==> src/rtl/tx_code_group_pkg.sv <==
// tx_code_group_pkg: shared constants for the 1000BASE-X transmit code-group path.
// Holds the one-hot ordered-set request codes, the 8b/10b code points used by
// the generator, the generator FSM state encoding and a request sanitiser.
package tx_code_group_pkg;

  // One-hot ordered-set requests from the ordered-set state machine
  localparam logic [4:0] OSET_R = 5'b00001;
  localparam logic [4:0] OSET_S = 5'b00010;
  localparam logic [4:0] OSET_T = 5'b00100;
  localparam logic [4:0] OSET_D = 5'b01000;
  localparam logic [4:0] OSET_I = 5'b10000;

  // Code-group octets
  localparam logic [7:0] K28_5 = 8'hBC;
  localparam logic [7:0] K27_7 = 8'hFB;
  localparam logic [7:0] K29_7 = 8'hFD;
  localparam logic [7:0] K23_7 = 8'hF7;
  localparam logic [7:0] D16_2 = 8'h50;
  localparam logic [7:0] D5_6  = 8'hC5;

  // Generator states; each state names the code group it emits
  typedef enum logic [2:0] {
    ST_IDLE_K,
    ST_IDLE_D,
    ST_SOP,
    ST_DATA,
    ST_EOP_T,
    ST_EOP_R,
    ST_EOP_R2
  } cg_state_e;

  // Anything that is not exactly one-hot is an idle request
  function automatic logic [4:0] oset_sanitize(input logic [4:0] oset);
    return $onehot(oset) ? oset : OSET_I;
  endfunction

endpackage

==> src/rtl/tx_code_group_if.sv <==
// tx_code_group_if: request/data bus from the ordered-set state machine and
// the code-group bus towards the 8b/10b encoder.
// With TX_CG_RD_EN defined the bus also carries the running disparity tx_rd.
interface tx_code_group_if;

  logic [4:0] tx_o_set;
  logic [7:0] TXD;
  logic [7:0] tx_code_group;
  logic       tx_is_k;
  logic       tx_even;
`ifdef TX_CG_RD_EN
  logic       tx_rd;

  modport master (
    output tx_o_set, TXD,
    input  tx_code_group, tx_is_k, tx_even, tx_rd
  );

  modport slave (
    input  tx_o_set, TXD,
    output tx_code_group, tx_is_k, tx_even, tx_rd
  );
`else
  modport master (
    output tx_o_set, TXD,
    input  tx_code_group, tx_is_k, tx_even
  );

  modport slave (
    input  tx_o_set, TXD,
    output tx_code_group, tx_is_k, tx_even
  );
`endif

endinterface

==> src/rtl/tx_code_group_cg_disparity.sv <==
// cg_disparity: tells whether an 8b/10b code group changes running disparity.
// Only built with TX_CG_RD_EN. A group flips RD when exactly one of its two
// sub-blocks (5b/6b over bits 4:0, 3b/4b over bits 7:5) is disparity-unbalanced.
`ifdef TX_CG_RD_EN
module cg_disparity (
  input  logic [7:0] data_i,
  input  logic       is_k_i,
  output logic       flips_rd_o
);

  logic [2:0] ones5;
  logic       unbal5;
  logic       unbal3;

  // 5b/6b: balanced for two or three ones, except D.24; K.28 is unbalanced.
  // 3b/4b: x.0, x.4 and x.7 are unbalanced for both data and control groups.
  always_comb begin
    ones5  = 3'($countones(data_i[4:0]));
    unbal5 = ((ones5 != 3'd2) && (ones5 != 3'd3))
             || (data_i[4:0] == 5'd24)
             || (is_k_i && (data_i[4:0] == 5'd28));
    unbal3 = (data_i[7:5] == 3'd0) || (data_i[7:5] == 3'd4) || (data_i[7:5] == 3'd7);
    flips_rd_o = unbal5 ^ unbal3;
  end

endmodule
`endif

==> src/rtl/tx_code_group.sv <==
// tx_code_group: turns ordered-set requests plus GMII bytes into one code-group
// octet per clock, keeping /S/ on even slots and padding packet ends with an
// extra /R/ so the following K28.5 is even. A start request that would land on
// an odd slot pushes the whole packet through a second register stage (skid).
// Optional macro TX_CG_RD_EN adds running-disparity tracking and the tx_rd output.
module tx_code_group
  import tx_code_group_pkg::*;
#(
  parameter logic [7:0] IDLE_D_DEFAULT = D16_2
) (
  input logic            clk,
  input logic            mr_main_reset,
  tx_code_group_if.slave cg
);

  cg_state_e  state_q, state_d;
  logic       skid_q, skid_d;
  logic [4:0] reqDly_q;
  logic [7:0] txdDly_q;
  logic [4:0] reqIn;
  logic [4:0] reqEff;
  logic [7:0] txdEff;
  logic [7:0] code_q, code_d;
  logic       isK_q, isK_d;
  logic       even_q, even_d;
  logic [7:0] idleByte;

  assign reqIn = oset_sanitize(cg.tx_o_set);

`ifdef TX_CG_RD_EN
  logic rd_q, rd_d;
  logic flipsRd;

  // Positive disparity ahead of the idle data group selects D5.6
  assign idleByte = rd_q ? D5_6 : IDLE_D_DEFAULT;

  cg_disparity u_disparity (
    .data_i     (code_d),
    .is_k_i     (isK_d),
    .flips_rd_o (flipsRd)
  );

  assign rd_d = rd_q ^ flipsRd;
`else
  assign idleByte = IDLE_D_DEFAULT;
`endif

  // Second request/data stage, loaded every cycle and read only while skid is set
  always_ff @(posedge clk or posedge mr_main_reset) begin
    if (mr_main_reset) begin
      reqDly_q <= OSET_I;
      txdDly_q <= 8'h00;
    end else begin
      reqDly_q <= reqIn;
      txdDly_q <= cg.TXD;
    end
  end

  // Pick the one-cycle or two-cycle request path
  always_comb begin
    reqEff = skid_q ? reqDly_q : reqIn;
    txdEff = skid_q ? txdDly_q : cg.TXD;
  end

  // Next state, skid control and the code group the next state emits
  always_comb begin
    state_d = state_q;
    skid_d  = skid_q;
    code_d  = code_q;
    isK_d   = isK_q;

    case (state_q)
      ST_IDLE_K: begin
        state_d = ST_IDLE_D;
        if (reqEff == OSET_S) skid_d = 1'b1;
      end
      ST_IDLE_D: state_d = (reqEff == OSET_S) ? ST_SOP : ST_IDLE_K;
      ST_SOP:    state_d = (reqEff == OSET_D) ? ST_DATA : ST_EOP_T;
      ST_DATA:   state_d = (reqEff == OSET_D) ? ST_DATA : ST_EOP_T;
      ST_EOP_T:  state_d = ST_EOP_R;
      ST_EOP_R:  state_d = even_q ? ST_EOP_R2 : ST_IDLE_K;
      ST_EOP_R2: state_d = ST_IDLE_K;
      default:   state_d = ST_IDLE_K;
    endcase

    if (state_d == ST_IDLE_K) skid_d = 1'b0;

    case (state_d)
      ST_IDLE_K: begin code_d = K28_5;    isK_d = 1'b1; end
      ST_IDLE_D: begin code_d = idleByte; isK_d = 1'b0; end
      ST_SOP:    begin code_d = K27_7;    isK_d = 1'b1; end
      ST_DATA:   begin code_d = txdEff;   isK_d = 1'b0; end
      ST_EOP_T:  begin code_d = K29_7;    isK_d = 1'b1; end
      default:   begin code_d = K23_7;    isK_d = 1'b1; end
    endcase

    even_d = ((state_d == ST_IDLE_K) || (state_d == ST_SOP)) ? 1'b1 : ~even_q;
  end

  // State and registered outputs
  always_ff @(posedge clk or posedge mr_main_reset) begin
    if (mr_main_reset) begin
      state_q <= ST_IDLE_K;
      skid_q  <= 1'b0;
      code_q  <= K28_5;
      isK_q   <= 1'b1;
      even_q  <= 1'b1;
`ifdef TX_CG_RD_EN
      rd_q    <= 1'b0;
`endif
    end else begin
      state_q <= state_d;
      skid_q  <= skid_d;
      code_q  <= code_d;
      isK_q   <= isK_d;
      even_q  <= even_d;
`ifdef TX_CG_RD_EN
      rd_q    <= rd_d;
`endif
    end
  end

  assign cg.tx_code_group = code_q;
  assign cg.tx_is_k       = isK_q;
  assign cg.tx_even       = even_q;
`ifdef TX_CG_RD_EN
  assign cg.tx_rd         = rd_q;
`endif

endmodule

==> src/flat_wrapper.sv <==
// flat-port wrapper written by rule: the top's interface ports become plain ports
module tx_code_group_flat import tx_code_group_pkg::*;
#(
  parameter logic [7:0] IDLE_D_DEFAULT = D16_2
)
  (clk, mr_main_reset, cg_tx_o_set, cg_TXD, cg_tx_code_group, cg_tx_is_k, cg_tx_even);
  tx_code_group_if cg_i ();
  input logic clk;
  input logic mr_main_reset;
  input wire logic [$bits(cg_i.tx_o_set)-1:0] cg_tx_o_set;
  input wire logic [$bits(cg_i.TXD)-1:0] cg_TXD;
  output wire logic [$bits(cg_i.tx_code_group)-1:0] cg_tx_code_group;
  output wire logic [$bits(cg_i.tx_is_k)-1:0] cg_tx_is_k;
  output wire logic [$bits(cg_i.tx_even)-1:0] cg_tx_even;
  assign cg_i.tx_o_set = cg_tx_o_set;
  assign cg_i.TXD = cg_TXD;
  assign cg_tx_code_group = cg_i.tx_code_group;
  assign cg_tx_is_k = cg_i.tx_is_k;
  assign cg_tx_even = cg_i.tx_even;
  tx_code_group #(.IDLE_D_DEFAULT(IDLE_D_DEFAULT)) u_core (.clk(clk), .mr_main_reset(mr_main_reset), .cg(cg_i));
endmodule
==> config.mk <==
export PLATFORM = ihp-sg13g2
export DESIGN_NAME = tx_code_group_flat
export DESIGN_NICKNAME = d
export VERILOG_FILES = /design/src/rtl/tx_code_group_pkg.sv /design/src/rtl/tx_code_group_if.sv /design/src/rtl/tx_code_group_cg_disparity.sv /design/src/rtl/tx_code_group.sv /design/src/flat_wrapper.sv
export SDC_FILE = /design/constraint.sdc
export NUM_CORES = 1
export LEC_CHECK = 0
export ABC_AREA = 1
export BUFFER_PORTS_ARGS = -buffer_cell sg13g2_buf_4
export CAP_MARGIN = 10
export CELL_PAD_IN_SITES_DETAIL_PLACEMENT = 1
export CELL_PAD_IN_SITES_GLOBAL_PLACEMENT = 1
export CORE_MARGIN = 24
export CORE_UTILIZATION = 38
export CTS_CLUSTER_DIAMETER = 80
export DETAILED_ROUTE_END_ITERATION = 12
export PLACE_DENSITY = 0.7
export SYNTH_ARGS = -nofsm -noshare
export SYNTH_HDL_FRONTEND = slang
export SYNTH_HIERARCHICAL = 1
export SYNTH_SLANG_ARGS = --single-unit
==> constraint.sdc <==
create_clock -name clk -period 2.1 [get_ports clk]
set_clock_uncertainty 0.2 [all_clocks]
set_input_delay 0.21 -clock clk [delete_from_list [all_inputs] [get_ports clk]]
set_output_delay 0.21 -clock clk [all_outputs]
set_load 0.02 [all_outputs]
==> results of run 1 <==
[cells in the mapped netlist, types with 3 or more instances]
master	instances
dfrbpq_1	27
inv_1	26
nor2_1	18
nand2_1	16
o21ai_1	10
nand2b_1	8
nand3_1	8
a21oi_1	6
nor3_1	5
nand2_2	4
nor2_2	3
[final timing paths]
path / to / slack (ns) / cells past startpoint
setup / recovery: u_core/cg.tx_code_group[2] / 0.14 / 14
max in group asynchronous: u_core/txdDly_q[5] / 1.07 / 4
setup reg to reg: u_core/cg.tx_code_group[2] / 0.57 / 9
min in group asynchronous: u_core/state_q[1] / 0.18 / 2
hold / removal: u_core/reqDly_q[0] / 0.01 / 3
hold reg to reg: u_core/cg.tx_even / 0.07 / 1
[power by group through the flow]
| stage | logic, mW | clock network (mW) | registers, mW |
|---|---|---|---|
| 3_3_place_gp | 0.118 | 0 | 0.753 |
| 4_1_cts | 0.137 | 0.200 | 0.745 |
| 3_5_place_dp | 0.123 | 0 | 0.754 |
| 2_1_floorplan | 0.0621 | 0 | 0.754 |
| 5_1_grt | 0.150 | 0.217 | 0.746 |
| 6_report | 0.136 | 0.194 | 0.745 |
[critical path, cell delays in order]
cell and delay, ns:
dlygate4sd3_1 0.37, buf_4 0.08, inv_1 0.05, nand2b_1 0.13, nand2_2 0.07, nand2_2 0.05
nor2_2 0.12, nand2_1 0.13, a21oi_1 0.14, nor3_1 0.11, nor2b_1 0.14, nand2_1 0.10
nor2_2 0.09, nor2_1 0.05
[routing by layer]
| metal | up-vias | part of all wire [%] |
|---|---|---|
| Metal1 | 566 | - |
| Metal2 | 500 | 61 |
| Metal3 | 15 | 38 |
| Metal4 | 0 | 1.5 |
| Metal5 | - | 0 |
[stage by stage]
stage / std cells / hold WS (ns) / total power [mW] / utilization [%]
after floorplan: 145 / 0.03885 / 0.8158 / -
after CTS: 189 / 0.002366 / 1.082 / 52.40
after global placement: 172 / 0.07711 / 0.8708 / 47.79
final: 190 / 0.01447 / 1.074 / 52.76
after detailed placement: 172 / 0.06604 / 0.8775 / 47.79
after global routing: 190 / 0.01060 / 1.112 / 52.76
[flip-flops by register name (all words and copies together) (netlist names)]
register	flops
u_core/cg.tx_code_group	8
u_core/cg.tx_even	1
u_core/cg.tx_is_k	1
u_core/reqDly_q	5
u_core/skid_q	1
u_core/state_q	3
u_core/txdDly_q	8
[logic make-up (layout without fill, tap and decap cells)]
logic type / Yosys count / after routing / share of synthesized area (%)
xor+xnor: 2 / 2 / 1.256
buf+inv: 28 / 73 / 7.379
compound gates: 18 / 18 / 7.218
simple gates: 68 / 68 / 25.35
flops: 27 / 27 / 57.22
mux: 2 / 2 / 1.570
[area by class of cell]
cell class                 instances  area share (%)
multi-input combinational         90           28.20
sequential                        27           44.89
inverter                          26           4.803
timing repair buffer              41           19.46
clock buffer                       5           2.463
clock inverter                     1          0.1847
[repair_timing]
| item | in CTS | in global routing |
|---|---|---|
| resized for setup | 0 | 2 |
| endpoints found under the hold margin | 11 | 0 |
| endpoints found under the setup margin | 0 | 4 |
| setup buffers | 0 | 1 |
| hold buffers | 11 | 0 |
==> impl_metrics.py, run 1 <==
metrics = {
    "layout": {
        "area.growth.synth_to_final_pct": 27.47,
        "layout_common_cells": "29 x buf_4, 27 x inv_1, 27 x dfrbpq_1",
        "mostFrequentLayoutCell": "buf_4",
        "insertedDiodeCount": 0,
        "postLayoutCellArea_um2": 2947,
        "drive_above_1_share_pct": 22.11,
        "nFillCells": 386,
        "regArea_um2": 1323,
        "final_nets": 206,
        "multiInputGateArea_um2": 831.0,
    },
    "place": {
        "placed_area_um2": 2669,
        "preCtsSetupSlack_ns": 0.2019,
        "dp_hpwl_um": 3814,
        "gp_congestion": 0.4874,
        "port_buffers": 24,
    },
    "global_route": {
        "grt-busiest-layer": "Metal2",
        "grt_pass1_vias": 1124,
        "grt_pass1_wl_um": 7567,
        "grt_overflow_total": 0,
        "grt_util_metal2_pct": 12.36,
        "grt_max_degree": 9,
        "grtUsageTotal_pct": 4.387,
        "antenna_found_initial": 0,
        "use_metal4_pct": 0,
        "metal3_usage_pct": 5.951,
    },
    "die": {
        "dieArea_um2": 15870,
        "ios": 25,
        "initial_core_util_pct": 41.39,
        "dieWidth_um": 126.0,
        "tap_cells": 0,
        "dieHeight_um": 126.0,
        "rows": 19,
        "core_area_um2": 5585,
    },
    "yosys": {
        "syn_avg_cell_area_um2": 15.94,
        "yosys.cell_types.count": 22,
        "yosysTopAreaCellShare_pct": 57.22,
        "ys_seq_elements": 27,
        "syn_inst": 145,
        "synth_warnings": 4,
        "yosysTopAreaCell": "dfrbpq_1",
        "synth-main-ff-cell": "dfrbpq_1",
        "syn_nets": 160,
        "synthesis.area_um2": 2312,
        "seq_area_frac_synth_pct": 57.22,
        "yosys-top-cells-area": "dfrbpq_1 57%, inv_1 6.1%, nor2_1 5.7%",
    },
    "route": {
        "wl_metal3_um": 1824,
        "routed-wl-metal4_um": 71,
        "metal2_length_um": 2940,
        "routed_via_density": 5.689,
        "ant_nets": 0,
        "drt_iter0_drc": 95,
        "wl_per_cell_um": 25.45,
        "wl_um": 4836,
        "drcViolationCount": 0,
        "via_count": 1081,
        "firstDrtPassIters": 4,
    },
    "critical_path": {
        "path_max_fanout": 4,
        "setup.worst_path.class": "input port to register",
        "rr_startpoint": "u_core/skid_q",
        "end_kind": "register",
        "cp-startpoint": "cg_tx_o_set[2]",
        "worst_ep_required_time_ns": 1.98,
        "start_kind": "input port",
        "worstPathArrival_ns": 1.84,
    },
    "outcome": {
        "status": "completed",
    },
    "timing": {
        "rsz0062_at_grt": "no",
        "fin_crit_ns": 1.964,
        "final_hold_viol_count": 0,
        "finalCritPeriodShare_pct": 93.51,
        "final_max_slew_viol_count": 0,
        "setup_viol": 0,
        "max_freq_ghz": 0.5093,
        "setup_tns_ns": 0,
        "drv_fanout": 0,
        "setup_ws_ns": 0.1364,
        "relSlewSlack_pct": 90.74,
        "worstMarginPinSlew_ns": 0.2321,
    },
    "power_and_ir_drop": {
        "powerDensity_nw_per_um2": 364.6,
        "vdd_drop_max_mv": 3.105,
        "switching_share_pct": 16.76,
        "seq_power_share_pct": 69.3,
        "power.internal_mw": 0.8940,
        "netSwitchingPower_mw": 0.1800,
        "power_frac_clock_pct": 18.0,
        "comb_power_share_pct": 12.6,
        "leakage_nw": 165.2,
    },
    "min_path": {
        "hold_path_class": "input port to register",
        "hold_start": "cg_tx_o_set[0]",
    },
    "cts": {
        "clock_sinks": 27,
        "clock_latency_ns": 0.19,
        "clockBufferDepth": 2,
        "cts_made_buffers": 5,
        "cts_tree": "built",
        "cts-root-buf": "buf_4",
        "clk_pin_slew_ns": 0.04,
        "h-tree-depth": 2,
    },
    "run": {
        "maxCapViolCount": 0,
    },
}
(Power assumes the default switching activity.)
==> run 2, diff against run 1 <==
Settings changed: CTS_BUF_LIST set to sg13g2_buf_4 sg13g2_buf_8, SKIP_CTS_REPAIR_TIMING set to 1.
==> run 2 against run 1 <==
Against the previous run: the run now ends with hold timing unresolved; final area fell by 1.8%; register-to-register slack got worse by 0.14 ns; clock-buffer cell count did not move; via count fell by 2.8%; critical path type unchanged.
==> impl_metrics.py, run 2 (synthesis results as in run 1) <==
metrics = {
    "timing": {
        "final_hold_viol_count": 1,
        "rsz0062_at_grt": "no",
        "finalCritPeriodShare_pct": 81.57,
        "fin_crit_ns": 1.713,
        "setup_tns_ns": 0,
        "worstMarginPinSlew_ns": 0.2906,
        "setup_viol": 0,
        "relSlewSlack_pct": 88.41,
        "drv_fanout": 0,
        "max_freq_ghz": 0.5838,
        "whs_ns": -0.001016,
        "final_max_slew_viol_count": 0,
    },
    "critical_path": {
        "rr_startpoint": "u_core/skid_q",
        "worstPathArrival_ns": 1.59,
        "end_kind": "register",
        "worst_ep_required_time_ns": 1.98,
        "path_max_fanout": 6,
        "r2r_slack_ns": 0.43,
        "cp-startpoint": "cg_tx_o_set[0]",
        "start_kind": "input port",
        "setup.worst_path.class": "input port to register",
    },
    "power_and_ir_drop": {
        "vdd_drop_max_mv": 3.153,
        "leakage_nw": 167.6,
        "powerDensity_nw_per_um2": 369.8,
        "power_mw": 1.070,
    },
    "min_path": {
        "hold_path_class": "input port to register",
        "hold_start": "cg_tx_o_set[3]",
    },
    "global_route": {
        "grt_max_degree": 9,
        "antenna_found_initial": 0,
        "grt_overflow_total": 0,
        "grt_pass1_wl_um": 7243,
        "grt_pass1_vias": 1077,
        "grtUsageTotal_pct": 4.195,
    },
    "cts": {
        "cts-root-buf": "buf_4",
        "clock_latency_ns": 0.19,
        "clock_sinks": 27,
        "h-tree-depth": 2,
        "clk_pin_slew_ns": 0.05,
        "cts_tree": "built",
        "clockBufferDepth": 2,
        "cts_made_buffers": 5,
    },
    "route": {
        "ant_nets": 0,
        "routed_via_density": 5.620,
        "firstDrtPassIters": 4,
        "wl_per_cell_um": 25.33,
        "drcViolationCount": 0,
        "via_count": 1051,
        "drt_iter0_drc": 68,
        "wl_um": 4737,
    },
    "place": {
        "gp_congestion": 0.4874,
        "placed_area_um2": 2669,
        "port_buffers": 24,
        "dp_cells": 172,
        "dp_hpwl_um": 3814,
    },
    "die": {
        "rows": 19,
        "ios": 25,
        "initial_core_util_pct": 41.39,
        "dieHeight_um": 126.0,
        "dieWidth_um": 126.0,
        "core_area_um2": 5585,
        "dieArea_um2": 15870,
        "tap_cells": 0,
    },
    "run": {
        "maxCapViolCount": 0,
    },
    "layout": {
        "layout_common_cells": "29 x buf_4, 27 x inv_1, 27 x dfrbpq_1",
        "insertedDiodeCount": 0,
        "area.growth.synth_to_final_pct": 25.20,
        "drive_above_1_share_pct": 21.39,
        "final_nets": 203,
        "postLayoutCellArea_um2": 2894,
        "mostFrequentLayoutCell": "buf_4",
        "instances_no_fill": 187,
    },
    "outcome": {
        "violations": "hold timing",
        "status": "finished with violations",
    },
}
[run 2: metal layers]
metal,global-route usage [%],up-vias,wire length (µm)
Metal5,0,-,3
Metal1,-,561,-
Metal4,0,2,56
Metal2,11.75,471,2914
Metal3,5.748,17,1762
[run 2: worst paths after layout]
kind	end	cells after the start
min in group asynchronous	u_core/state_q[1]	2
max	u_core/skid_q	12
min	u_core/reqDly_q[3]	3
max in group asynchronous	u_core/txdDly_q[5]	4
min reg2reg	u_core/cg.tx_even	1
max reg2reg	u_core/skid_q	8
[run 2: final cells by class]
type                       count  area [µm²]
multi-input combinational     90       818.3
fill                         388        2691
timing repair buffer          38       533.4
inverter                      26       141.5
clock buffer                   5       72.58
sequential                    27        1323
clock inverter                 1       5.443
[run 2: worst max-delay path, cell delays in order]
cell	delay, ns
buf_4	0.08
xnor2_1	0.12
nand2b_2	0.11
a21oi_1	0.11
nand3_1	0.11
nand2_1	0.06
nand2_1	0.11
nor2b_2	0.10
nand3_1	0.27
nand3_1	0.15
nor2_2	0.08
nor2_1	0.06
[run 2: power breakdown]
group | internal [mW] | switching, mW
sequential | 0.738 | 0.00647
clock | 0.0895 | 0.103
combinational | 0.0642 | 0.0682
[run 2: per-stage QoR]
| stage | hold WS [ns] | util (%) | worst slack [ns] |
|---|---|---|---|
| floorplan | 0.03885 | - | 0.6568 |
| global placement | 0.07711 | 47.79 | 0.3737 |
| detailed placement | 0.06604 | 47.79 | 0.2019 |
| CTS | -0.1047 | 49.19 | 0.4105 |
| global route | -0.001016 | 51.82 | 0.2285 |
| finish | -0.001016 | 51.82 | 0.3870 |
